### config.mk
export PLATFORM = asap7
export DESIGN_NAME = ls_down_counter
export DESIGN_NICKNAME = d
export VERILOG_FILES = /design/src/rtl/ls_down_counter.sv
export SDC_FILE = /design/constraint.sdc
export NUM_CORES = 1
export LEC_CHECK = 0
export ABC_CLOCK_PERIOD_IN_PS = 170
export BUFFER_PORTS_ARGS = -buffer_cell BUFx2_ASAP7_75t_R
export CAP_MARGIN = 25
export CORE_AREA = 1 1 5.1 5.3
export CORNER = BC
export CTS_CLUSTER_DIAMETER = 15
export DETAILED_ROUTE_END_ITERATION = 8
export DIE_AREA = 0 0 6.1 6.3
export GPL_TIMING_DRIVEN = 0
export REMOVE_ABC_BUFFERS = 1
export SLEW_MARGIN = 20
export SYNTH_ARGS = -nofsm -noshare
export SYNTH_HDL_FRONTEND = slang
export SYNTH_SLANG_ARGS = --single-unit
### constraint.sdc
# times in ps, capacitances in fF
create_clock -name CP -period 170 [get_ports CP]
set_input_delay 25.5 -clock CP [delete_from_list [all_inputs] [get_ports CP]]
set_output_delay 25.5 -clock CP [all_outputs]
set_load 1 [all_outputs]
### src/rtl/ls_down_counter.sv
`default_nettype none
// ============================================================================
// Module      : ls_down_counter
// Description : Synchronous 74LS-style binary down counter with parallel
//               load, cascade enables (CEP/CET), combinational borrow (TC)
//               and a registered zero-reached pulse (ZP).
//
//               Optional feature macro: LS_DOWN_COUNTER_AUTO_RELOAD_EN
//                 undefined : a count at Q==0 wraps to all-ones.
//                 defined   : a count at Q==0 reloads Q from the value
//                             captured at the last parallel load (RLD),
//                             giving a modulo-(RLD+1) divider.
//
// Ports       : CP   in   clock, rising edge
//               SR   in   synchronous reset, active-low
//               P    in   parallel load data [WIDTH-1:0]
//               PE   in   parallel load enable, active-low
//               CEP  in   count enable, parallel
//               CET  in   count enable, trickle (also gates TC)
//               Q    out  counter value, registered [WIDTH-1:0]
//               TC   out  terminal count / borrow, combinational
//               ZP   out  one-cycle pulse on a 1->0 count step, registered
//
// Revision    : 1.0 - initial release
// ============================================================================
module ls_down_counter #(
    parameter int WIDTH = 4
) (
    input  logic             CP,
    input  logic             SR,
    input  logic [WIDTH-1:0] P,
    input  logic             PE,
    input  logic             CEP,
    input  logic             CET,
    output logic [WIDTH-1:0] Q,
    output logic             TC,
    output logic             ZP
);

    localparam logic [WIDTH-1:0] c_one = {{(WIDTH-1){1'b0}}, 1'b1};

    // Declaration initializers give defined power-up values.
    logic [WIDTH-1:0] r_q   = '0;
    logic [WIDTH-1:0] r_rld = '0;
    logic             r_zp  = 1'b0;

    logic             w_ce;
    logic             w_q_zero;
    logic [WIDTH-1:0] w_wrap;

    assign w_ce     = CEP & CET & PE;
    assign w_q_zero = (r_q == '0);

`ifdef LS_DOWN_COUNTER_AUTO_RELOAD_EN
    // Modulo-N divider: the zero state is followed by the captured preload.
    assign w_wrap = r_rld;
`else
    // Plain binary wrap to all-ones. RLD is still maintained so both builds
    // share the same state; ORing with all-ones discards its value.
    assign w_wrap = r_rld | {WIDTH{1'b1}};
`endif

    always_ff @(posedge CP) begin
        if (!SR) begin
            r_q   <= '0;
            r_rld <= '0;
            r_zp  <= 1'b0;
        end else if (!PE) begin
            r_q   <= P;
            r_rld <= P;
            r_zp  <= 1'b0;
        end else if (w_ce) begin
            if (!w_q_zero) begin
                r_q  <= r_q - c_one;
                // Pulse only on the step that lands on zero.
                r_zp <= (r_q == c_one);
            end else begin
                r_q  <= w_wrap;
                r_zp <= 1'b0;
            end
        end else begin
            r_zp <= 1'b0;
        end
    end

    assign Q  = r_q;
    assign ZP = r_zp;
    // Unregistered so a cascaded stage sees the borrow in the same cycle.
    assign TC = CET & w_q_zero;

endmodule
`default_nettype wire

Word-level counts from Yosys, hierarchy flattened
Index checks and enable logic that the tools add are counted.
{"block": "word_totals", "regBits": 5, "in_bits": 9}
{"block": "classes", "eq_ne": 2, "bitwise": 6, "reduce_logical": 2, "mux": 3, "addsub": 1}
{"cell": "two-way mux 4 bit", "count": 3}
{"cell": "== test 4 x 1 -> 1 bit, second input constant", "count": 1}
{"cell": "zero test 4 bit", "count": 1}
{"cell": "OR reduction 4 bit", "count": 1}
{"cell": "subtractor 4 x 1 -> 4 bit, second input constant", "count": 1}
{"cell": "AND 1 bit", "count": 3}
{"cell": "NOT 1 bit", "count": 3}
{"cell": "inequality test 2 x 1 -> 1 bit, second input constant", "count": 1}

Depth between registers and ports, before layout
Gate-level depths: netlist of run 1.
{"block": "logic_depth", "depth_word": 4, "depth_mapped": 4, "mapped_depth_nobuf": 3}

Least setup slack after synthesis of run 1
No wires, ideal clock.
{"block": "synth_timing", "kind": "reg-to-reg", "startpoint": "reg r_q[2] (netlist: Q[2])", "endpoint": "reg r_q[2] (netlist: Q[2])", "stages_incl_launch_ff": 4, "n_path_buf": 0, "setup_slack_ps": 41.7, "period_less_slack_ps": 128.3, "t_arrival_ps": 113.2, "path_cell_list": "DFFHQNx1 AND5x2 OA21x2 OA21x2"}
{"block": "synth_between", "elab_chain_cells": 4}
{"item": "start, declared", "line_no": "43", "source": "logic [WIDTH-1:0] r_q = '0;"}
{"item": "start signal, assigned", "line_no": "74", "source": "r_q <= r_q - c_one;"}
{"item": "start signal, assigned", "line_no": "78", "source": "r_q <= w_wrap;"}
{"item": "subtractor 4 x 1 -> 4 bit or zero test 4 bit (tied branches)", "line_no": "74, 52"}
{"item": "two-way mux 4 bit (*)", "line_no": "73", "source": "if (!w_q_zero) begin"}
{"item": "two-way mux 4 bit (*)", "line_no": "72", "source": "end else if (w_ce) begin"}
{"item": "two-way mux 4 bit (*)", "line_no": "68", "source": "end else if (!PE) begin"}
Every way passes the cells marked *; elsewhere a longest branch is shown, timed or not. The select of a mux whose other input is x is not followed.
A chain may end at the register's enable or synchronous reset.

Worst setup path in the final report of run 1
{"block": "layout_timing", "startpoint": "reg r_q[2] (netlist: Q[2])", "endpoint": "out TC"}
{"block": "layout_between", "elab_chain_cells": 2}
{"item": "zero test 4 bit", "line_no": "52", "source": "assign w_q_zero = (r_q == '0);"}
{"item": "AND 1 bit", "line_no": "89", "source": "assign TC = CET & w_q_zero;"}
{"item": "end, declared", "line_no": "36", "source": "output logic TC,"}
No other way between the ends.

==> impl_metrics.env, run 1 <==
export IMPL_outcome="complete, no violations"
export IMPL_cp_arrival_ps=141
export IMPL_crit_required_ps=145
export IMPL_timing_rr_end="Q[2]$_SDFFE_PN0P_"
export IMPL_cp_start_kind="register"
export IMPL_cts_clk_slew_worst_paths_ps=9
export IMPL_pre_cts_ws_ps=28.6
export IMPL_synth_cells=35
export IMPL_maxSlewHeadroom=0.857
export IMPL_wl_per_cell_um=1.06
export IMPL_reg2reg_slack_ps=41
export IMPL_postPlaceCellArea_sq_um=6.30
export IMPL_fin_util=0.403
export IMPL_drt_iter0_drc=0
export IMPL_rsz0062_at_grt="false"
export IMPL_wl_m3_um=35
export IMPL_finClkSkew_ps=0.909
export IMPL_fin_tns_setup_ps=0
export IMPL_die_area_sq_um=38.4
export IMPL_gr_total_overflow=0
export IMPL_drv_slew=0
export IMPL_yosys_area_top_type="DFFHQNx1"
export IMPL_synth_seq_area_share=0.321
export IMPL_synthTopCellsByArea="DFFHQNx1 32%, OA21x2 13%, AND3x1 7.7%"
export IMPL_synth_area_sq_um=4.55
export IMPL_hold_end="Q[3]$_SDFFE_PN0P_"
export IMPL_vdd_ir_drop_max_mv=3.48
export IMPL_antennaDiodeCount=0
export IMPL_crit_path_end_kind="output port"
export IMPL_grt_total_usage=0.0308
export IMPL_worstHoldStart="SR"
export IMPL_ys_types=15
export IMPL_holdWs_ps=16.6
export IMPL_synth_area_per_cell_sq_um=0.130
export IMPL_cts_htree_levels=1
export IMPL_viasPerCell=4.73
export IMPL_drt_total_wl_um=87
export IMPL_drv_cap=0
export IMPL_die_y_um=6.30
export IMPL_stdcell_count=82
export IMPL_critPathTopFamily="flip-flops"
export IMPL_cts_buffers=3
export IMPL_dr_wl_m4_um=14
export IMPL_grt_max_degree=8
export IMPL_clock_sinks=5
export IMPL_synth_top_cell_area_share=0.321
export IMPL_gp_congestion=0.458
export IMPL_clk_latency_ps=26
export IMPL_hold_path_class="in -> reg"
export IMPL_antenna_left=0
export IMPL_vias=388
export IMPL_cpMaxStageDelayCell="DFFHQNx1"
export IMPL_ys_ff_latch=5
export IMPL_crit_chain="AND4x2 -> AND2x2 -> BUFx2"
export IMPL_first_pass_iters=1
export IMPL_initial_utilization=0.277
export IMPL_grt_pass1_wl_um=144
export IMPL_cts_resized=1
export IMPL_finalHoldViolCount=0
export IMPL_holdPathStages=2
export IMPL_n_fill_cell=104
export IMPL_ys_warnings_count=1
export IMPL_finalInstanceArea_sq_um=6.60
export IMPL_netlist_top_cells_count="6 x INVx1, 6 x OA21x2, 5 x DFFHQNx1, 4 x AND3x1, 3 x AOI21x1"
export IMPL_slowest_delay_ps=53
export IMPL_worst_pin_slew_ps=45.9
export IMPL_max_freq_ghz=6.02
export IMPL_post_route_period_util=0.977
export IMPL_setup_ws_ps=3.86
export IMPL_fin_crit_ps=166
export IMPL_die_w_um=6.10
export IMPL_cts_hold_buf=0
export IMPL_power_density_mw_per_mm2=20000
export IMPL_reg2regPathDepth=3
export IMPL_area_delta_synth_final_pct=45.2
export IMPL_p_leak_nw=3.49
export IMPL_rows=15
export IMPL_core_sq_um=16.4
export IMPL_ios=15
export IMPL_startpoint="Q[2]$_SDFFE_PN0P_"
export IMPL_dr_max_layer_used="M5"
export IMPL_ys_flop_type="DFFHQNx1"
export IMPL_path_buf_inv=1
export IMPL_portBuffers=14
export IMPL_cts_root_buf="BUFx2"
export IMPL_finalNetCount=62
export IMPL_setup_viol=0
export IMPL_grt_pass1_vias=391
export IMPL_cts_tree="built"
export IMPL_cts_setup_buffers=0
export IMPL_wl_m2_um=31
export IMPL_cp_max_fo=6
export IMPL_power_uw=132
export IMPL_crit_type="reg -> out"
export IMPL_dp_cells=78
export IMPL_drc=0
export IMPL_synth_async_reset_ratio=0
export IMPL_crit_reg2reg_launch="Q[0]$_SDFFE_PN0P_"
export IMPL_layout_drive_gt1_share=0.577
export IMPL_ctsLongestPathBuffers=2
export IMPL_dp_hpwl_um=74.3
layout make-up:
class / count / area [sq um] / share of cell area
Clock buffer: 4 / 0.292 / 0.0442
Tap cell: 30 / 0.875 / 0.132
Timing Repair Buffer: 14 / 1.02 / 0.155
Inverter: 6 / 0.262 / 0.0397
Multi-Input combinational cell: 23 / 2.68 / 0.406
Sequential cell: 5 / 1.47 / 0.223
how the worst max path moves through the flow:
stage                              endpoint  cells past startpoint
after floorplan           Q[2]$_SDFFE_PN0P_                      3
after global placement                   TC                      3
after global routing                     TC                      3
after CTS                                TC                      3
final                                    TC                      3
after detailed placement                 TC                      3
state kept, by name, summed over array words and instances (netlist names):
register and flops:
Q 4, ZP 1
metal layers:
metal	vias to the layer above	track usage
M7	-	0
M6	0	0
M5	0	0.0229
M4	7	0.0275
M3	19	0.0480
M2	204	0.0575
M1	158	-
layout by cell type (no fill, tap or decap), drive strengths merged:
| cell type | instances |
|---|---|
| AO22 | 1 |
| OA21 | 6 |
| AND4 | 2 |
| NAND3 | 1 |
| AND5 | 1 |
| DFFHQN | 5 |
| AND2 | 2 |
| OR3 | 1 |
| INV | 6 |
| OA22 | 1 |
| AND3 | 4 |
| BUF | 18 |
| AOI21 | 3 |
| NOR3 | 1 |
worst register-to-register path, delay by kind of cell (launching register included):
family | cells | stage delay (ps)
flip-flops | 1 | 53
AND/OR/NAND/NOR | 1 | 35
AO/OA/AOI/OAI | 2 | 32
power breakdown:
group          internal [mW]  leakage (nW)  switching, mW
logic                 0.0176          2.47         0.0120
clock network         0.0308         0.174         0.0178
registers             0.0481         0.849        0.00553
total                 0.0966          3.49         0.0353
kinds of logic after synthesis:
kind of cell    synth area share
compound gates             0.272
buf+inv                   0.0897
flops                      0.321
simple gates               0.317
No activity file was read; power rests on OpenSTA's default activity.
==> inputs of run 2 (changes only) <==
--- a/config.mk
+++ b/config.mk
@@ -8,11 +8,12 @@
 export ABC_CLOCK_PERIOD_IN_PS = 170
 export BUFFER_PORTS_ARGS = -buffer_cell BUFx2_ASAP7_75t_R
 export CAP_MARGIN = 25
-export CORE_AREA = 1 1 5.1 5.3
+export CORE_ASPECT_RATIO = 0.9
+export CORE_MARGIN = 1
+export CORE_UTILIZATION = 25
 export CORNER = BC
 export CTS_CLUSTER_DIAMETER = 15
 export DETAILED_ROUTE_END_ITERATION = 8
-export DIE_AREA = 0 0 6.1 6.3
 export GPL_TIMING_DRIVEN = 0
 export REMOVE_ABC_BUFFERS = 1
 export SLEW_MARGIN = 20
==> run 2 against run 1 <==
- final cell count decreased by 2.4%
- core utilization fell by 1.1 points
- clock power increased by 1%
- clock skew down 0.058 ps
- sequential share of layout area grew 0.37 points
- worst hold slack got worse by 0.40 ps
- global-route usage up 0.084 points
- cell area decreased by 0.66%
- first-iteration DRC count is 12 higher
- sequential cell count is the same
- critical path type unchanged
- maximum frequency grew 1.6%
- largest cell class unchanged
- combinational power about the same
==> impl_metrics.env, run 2 (synthesized netlist as in run 1, its figures left out) <==
export IMPL_finalNetCount=62
export IMPL_critPathTopFamily="flip-flops"
export IMPL_antenna_left=0
export IMPL_cts_buffers=3
export IMPL_startpoint="Q[0]$_SDFFE_PN0P_"
export IMPL_cpMaxStageDelayCell="DFFHQNx2"
export IMPL_drc=0
export IMPL_portBuffers=14
export IMPL_largest_reg_flops=4
export IMPL_die_y_um=6.05
export IMPL_crit_type="reg -> out"
export IMPL_hold_path_class="in -> reg"
export IMPL_vias=368
export IMPL_hold_end="ZP$_SDFF_PP0_"
export IMPL_drt_total_wl_um=89
export IMPL_setup_viol=0
export IMPL_max_freq_ghz=6.11
export IMPL_ios=15
export IMPL_power_density_mw_per_mm2=20200
export IMPL_vdd_ir_drop_max_mv=3.27
export IMPL_viasPerCell=4.60
export IMPL_grt_max_degree=8
export IMPL_fin_tns_setup_ps=0
export IMPL_drt_iter0_drc=12
export IMPL_cts_htree_levels=1
export IMPL_finClkSkew_ps=0.852
export IMPL_reg2regPathDepth=3
export IMPL_crit_required_ps=145
export IMPL_grt_pass1_wl_um=146
export IMPL_grt_total_usage=0.0316
export IMPL_crit_path_end_kind="output port"
export IMPL_maxSlewHeadroom=0.879
export IMPL_layout_commonest_cell="BUFx2"
export IMPL_clk_latency_ps=26
export IMPL_p_leak_nw=3.53
export IMPL_crit_reg2reg_launch="Q[0]$_SDFFE_PN0P_"
export IMPL_cts_root_buf="BUFx2"
export IMPL_slowest_delay_ps=53
export IMPL_n_fill_cell=101
export IMPL_die_w_um=6.50
export IMPL_grt_pass1_vias=376
export IMPL_area_delta_synth_final_pct=44.2
export IMPL_path_buf_inv=1
export IMPL_mostFrequentLayoutCells="18 x BUFx2, 6 x INVx1, 6 x OA21x2"
export IMPL_holdPathStages=2
export IMPL_wl_per_cell_um=1.11
export IMPL_core_sq_um=16.7
export IMPL_finalInstanceArea_sq_um=6.56
export IMPL_post_route_period_util=0.962
export IMPL_first_pass_iters=2
export IMPL_initial_utilization=0.272
export IMPL_reg2reg_slack_ps=43
export IMPL_outcome="complete, no violations"
export IMPL_clock_sinks=5
export IMPL_fin_util=0.392
export IMPL_crit_chain="AND4x2 -> AND2x2 -> BUFx2"
export IMPL_cts_tree="built"
export IMPL_gp_congestion=0.458
export IMPL_dp_hpwl_um=72.7
export IMPL_postPlaceCellArea_sq_um=6.24
export IMPL_finalHoldViolCount=0
export IMPL_antennaDiodeCount=0
export IMPL_cp_start_kind="register"
export IMPL_die_area_sq_um=39.3
export IMPL_rows=14
export IMPL_cp_arrival_ps=138
export IMPL_ctsLongestPathBuffers=2
export IMPL_timing_rr_end="Q[2]$_SDFFE_PN0P_"
export IMPL_cts_clk_slew_worst_paths_ps=9
export IMPL_rsz0062_at_grt="false"
export IMPL_worstHoldStart="SR"
export IMPL_worst_pin_slew_ps=38.7
export IMPL_fin_crit_ps=164
export IMPL_layout_drive_gt1_share=0.596
export IMPL_cp_max_fo=7
export IMPL_drv_cap=0
export IMPL_drv_slew=0
export IMPL_cts_setup_buffers=0
export IMPL_gr_total_overflow=0
run 2: cell count changes in the layout (fill, tap and decap cells not counted):
cell      previous run  this run
DFFHQNx2             1         2
DFFHQNx1             4         3
run 2: power breakdown:
part | internal (mW) | switching [mW] | total [mW]
combinational | 0.0176 | 0.0120 | 0.0296
clock | 0.0308 | 0.0185 | 0.0493
sequential | 0.0483 | 0.00547 | 0.0538
run 2: worst max path at each step:
stage / to / cells after the start
6_report: TC / 3
5_1_grt: TC / 3
4_1_cts: TC / 3
3_5_place_dp: TC / 3
2_1_floorplan: Q[2]$_SDFFE_PN0P_ / 3
3_3_place_gp: TC / 3
run 2: per-stage QoR:
| step | std cells | hold slack [ps] | power, mW | worst slack (ps) |
|---|---|---|---|---|
| 2_1_floorplan | 34 | 25.6 | 0.0722 | 36.4 |
| 3_3_place_gp | 76 | 44.6 | 0.0845 | 28.4 |
| 3_5_place_dp | 76 | 44.4 | 0.0844 | 29.0 |
| 4_1_cts | 80 | 15.6 | 0.134 | 3.32 |
| 5_1_grt | 80 | 15.4 | 0.137 | 0.946 |
| 6_report | 80 | 16.2 | 0.133 | 6.43 |
run 2: area by class of cell:
| class | count | area [sq um] | share of cell area |
|---|---|---|---|
| clock buffers | 4 | 0.292 | 0.0444 |
| inverters | 6 | 0.262 | 0.0400 |
| multi-input cells | 23 | 2.68 | 0.409 |
| flip-flops and latches | 5 | 1.49 | 0.227 |
| well taps | 28 | 0.816 | 0.124 |
| repair buffers | 14 | 1.02 | 0.156 |
run 2: per-layer routing:
metal / wire length [um] / global-route usage / vias to the layer above / part of all wire
M4: 15 / 0.0268 / 8 / 0.17
M2: 32 / 0.0591 / 176 / 0.36
M6: 0 / 0 / 0 / 0
M3: 32 / 0.0443 / 26 / 0.36
M5: 8 / 0.0308 / 0 / 0.090
M1: - / - / 158 / -
M7: 0 / 0 / - / 0
run 2: timing repair:
item | in CTS | in global routing
setup endpoints to repair | 1 | 1
gates resized for setup | 1 | 1
hold buffers | 0 | 0
==> inputs of run 3 (changes only) <==
--- a/config.mk
+++ b/config.mk
@@ -8,13 +8,11 @@
 export ABC_CLOCK_PERIOD_IN_PS = 170
 export BUFFER_PORTS_ARGS = -buffer_cell BUFx2_ASAP7_75t_R
 export CAP_MARGIN = 25
-export CORE_ASPECT_RATIO = 0.9
-export CORE_MARGIN = 1
-export CORE_UTILIZATION = 25
+export CORE_AREA = 1 1 5.1 5.3
 export CORNER = BC
 export CTS_CLUSTER_DIAMETER = 15
 export DETAILED_ROUTE_END_ITERATION = 8
-export GPL_TIMING_DRIVEN = 0
+export DIE_AREA = 0 0 6.1 6.3
 export REMOVE_ABC_BUFFERS = 1
 export SLEW_MARGIN = 20
 export SYNTH_ARGS = -nofsm -noshare
==> run 3 against run 2 <==
- sequential share of layout area shrank 0.37 points
- non-clock buffer count is the same
- count of clock-buffer cells in the layout is the same
- worst hold slack lost 0.78 ps
- total power grew 0.34%
- largest cell class unchanged
==> impl_metrics.env, run 3 (synthesized netlist as in run 1, its figures left out) <==
export IMPL_outcome="complete, no violations"
export IMPL_drv_cap=0
export IMPL_drt_iter0_drc=0
export IMPL_path_buf_inv=1
export IMPL_timing_rr_end="Q[2]$_SDFFE_PN0P_"
export IMPL_vias=372
export IMPL_startpoint="Q[2]$_SDFFE_PN0P_"
export IMPL_clock_sinks=5
export IMPL_crit_required_ps=145
export IMPL_dp_hpwl_um=76.5
export IMPL_cts_buffers=3
export IMPL_p_comb_frac=0.224
export IMPL_p_seq_frac=0.401
export IMPL_cp_start_kind="register"
export IMPL_grt_pass1_wl_um=157
export IMPL_swShare=0.275
export IMPL_area_delta_synth_final_pct=45.2
export IMPL_ios=15
export IMPL_cts_root_buf="BUFx2"
export IMPL_setup_ws_ps=5.11
export IMPL_cp_max_fo=6
export IMPL_fin_tns_setup_ps=0
export IMPL_rsz0062_at_grt="false"
export IMPL_drc=0
export IMPL_switchingPower_uw=36.6
export IMPL_layout_drive_gt1_share=0.577
export IMPL_power_density_mw_per_mm2=20200
export IMPL_cts_tree="built"
export IMPL_cts_clk_slew_worst_paths_ps=10
export IMPL_crit_reg2reg_launch="Q[0]$_SDFFE_PN0P_"
export IMPL_power_report_internal_total_uw=96.5
export IMPL_antennaDiodeCount=0
export IMPL_finalHoldViolCount=0
export IMPL_slowest_delay_ps=53
export IMPL_wl_per_cell_um=1.10
export IMPL_multi_input_area_sq_um=2.68
export IMPL_setup_viol=0
export IMPL_worst_pin_slew_ps=44.5
export IMPL_power_uw=133
export IMPL_pwr_share_clk=0.375
export IMPL_reg2reg_slack_ps=42
export IMPL_antenna_left=0
export IMPL_viasPerCell=4.54
export IMPL_initial_utilization=0.277
export IMPL_n_fill_cell=99
export IMPL_cp_arrival_ps=139
export IMPL_grt_max_degree=8
export IMPL_grt_total_usage=0.0335
export IMPL_drv_slew=0
export IMPL_regArea_sq_um=1.47
export IMPL_die_area_sq_um=38.4
export IMPL_crit_type="reg -> out"
export IMPL_hold_path_class="in -> reg"
export IMPL_fin_crit_ps=165
export IMPL_cpMaxStageDelayCell="DFFHQNx1"
export IMPL_holdWs_ps=15.4
export IMPL_first_pass_iters=1
export IMPL_die_y_um=6.30
export IMPL_critPathTopFamily="flip-flops"
export IMPL_largest_reg_flops=4
export IMPL_die_w_um=6.10
export IMPL_endpoint="TC"
export IMPL_core_sq_um=16.4
export IMPL_grt_pass1_vias=418
export IMPL_gr_total_overflow=0
export IMPL_portBuffers=14
export IMPL_rows=15
export IMPL_p_leak_nw=3.49
export IMPL_finClkSkew_ps=1.56
export IMPL_cts_htree_levels=1
export IMPL_reg2regPathDepth=3
export IMPL_worstHoldStart="SR"
export IMPL_max_freq_ghz=6.06
export IMPL_clk_latency_ps=27
export IMPL_crit_path_end_kind="output port"
export IMPL_crit_chain="AND4x2 -> AND2x2 -> BUFx2"
export IMPL_pre_cts_ws_ps=29.7
export IMPL_crit_cells=3
export IMPL_maxSlewHeadroom=0.861
export IMPL_gp_congestion=0.466
export IMPL_post_route_period_util=0.970
export IMPL_mostFrequentLayoutCells="18 x BUFx2, 6 x INVx1, 6 x OA21x2"
export IMPL_vdd_ir_drop_max_mv=2.98
export IMPL_finalNetCount=62
export IMPL_drt_total_wl_um=90
export IMPL_ctsLongestPathBuffers=2
export IMPL_layout_commonest_cell="BUFx2"
run 3: cell types whose count changed in the layout (fill, tap and decap cells not counted):
cell | before | now
DFFHQNx1 | 3 | 4
DFFHQNx2 | 2 | 1
run 3: layout make-up:
type	count	area share
clock buffer	4	0.0442
tap	30	0.132
sequential	5	0.223
timing repair buffer	14	0.155
inverter	6	0.0397
multi-input combinational	23	0.406
run 3: worst min-delay path by stage:
stage / to / slack [ps] / cells after the start
6_report: ZP$_SDFF_PP0_ / 15 / 2
2_1_floorplan: ZP$_SDFF_PP0_ / 26 / 1
3_3_place_gp: ZP$_SDFF_PP0_ / 44 / 2
5_1_grt: ZP$_SDFF_PP0_ / 15 / 2
3_5_place_dp: Q[3]$_SDFFE_PN0P_ / 44 / 2
4_1_cts: ZP$_SDFF_PP0_ / 16 / 2
run 3: layer usage:
metal | track usage | share of wire | wire length, um | up-vias
M1 | - | - | - | 158
M2 | 0.0686 | 0.37 | 33 | 178
M3 | 0.0448 | 0.38 | 34 | 26
M4 | 0.0310 | 0.16 | 14 | 10
M5 | 0.0272 | 0.089 | 8 | 0
M6 | 0 | 0 | 0 | 0
M7 | 0 | 0 | 0 | -
run 3: per-stage QoR:
stage           util  std cells  instance area [sq um]
4_1_cts        0.403         82                   6.60
6_report       0.403         82                   6.60
2_1_floorplan      -         34                   4.40
3_5_place_dp   0.384         78                   6.30
3_3_place_gp   0.384         78                   6.30
5_1_grt        0.403         82                   6.60
run 3: power groups by stage:
stage	Clock [mW]	Combinational (mW)	Sequential, mW
6_report	0.0500	0.0298	0.0534
5_1_grt	0.0529	0.0315	0.0537
4_1_cts	0.0502	0.0301	0.0535
3_5_place_dp	0	0.0300	0.0544
3_3_place_gp	0	0.0302	0.0544
2_1_floorplan	0	0.0184	0.0538
run 3: repair_timing:
item,CTS,global route
setup buffers,0,0
hold buffers,0,0
gates resized for setup,1,0
setup endpoints to repair,1,0
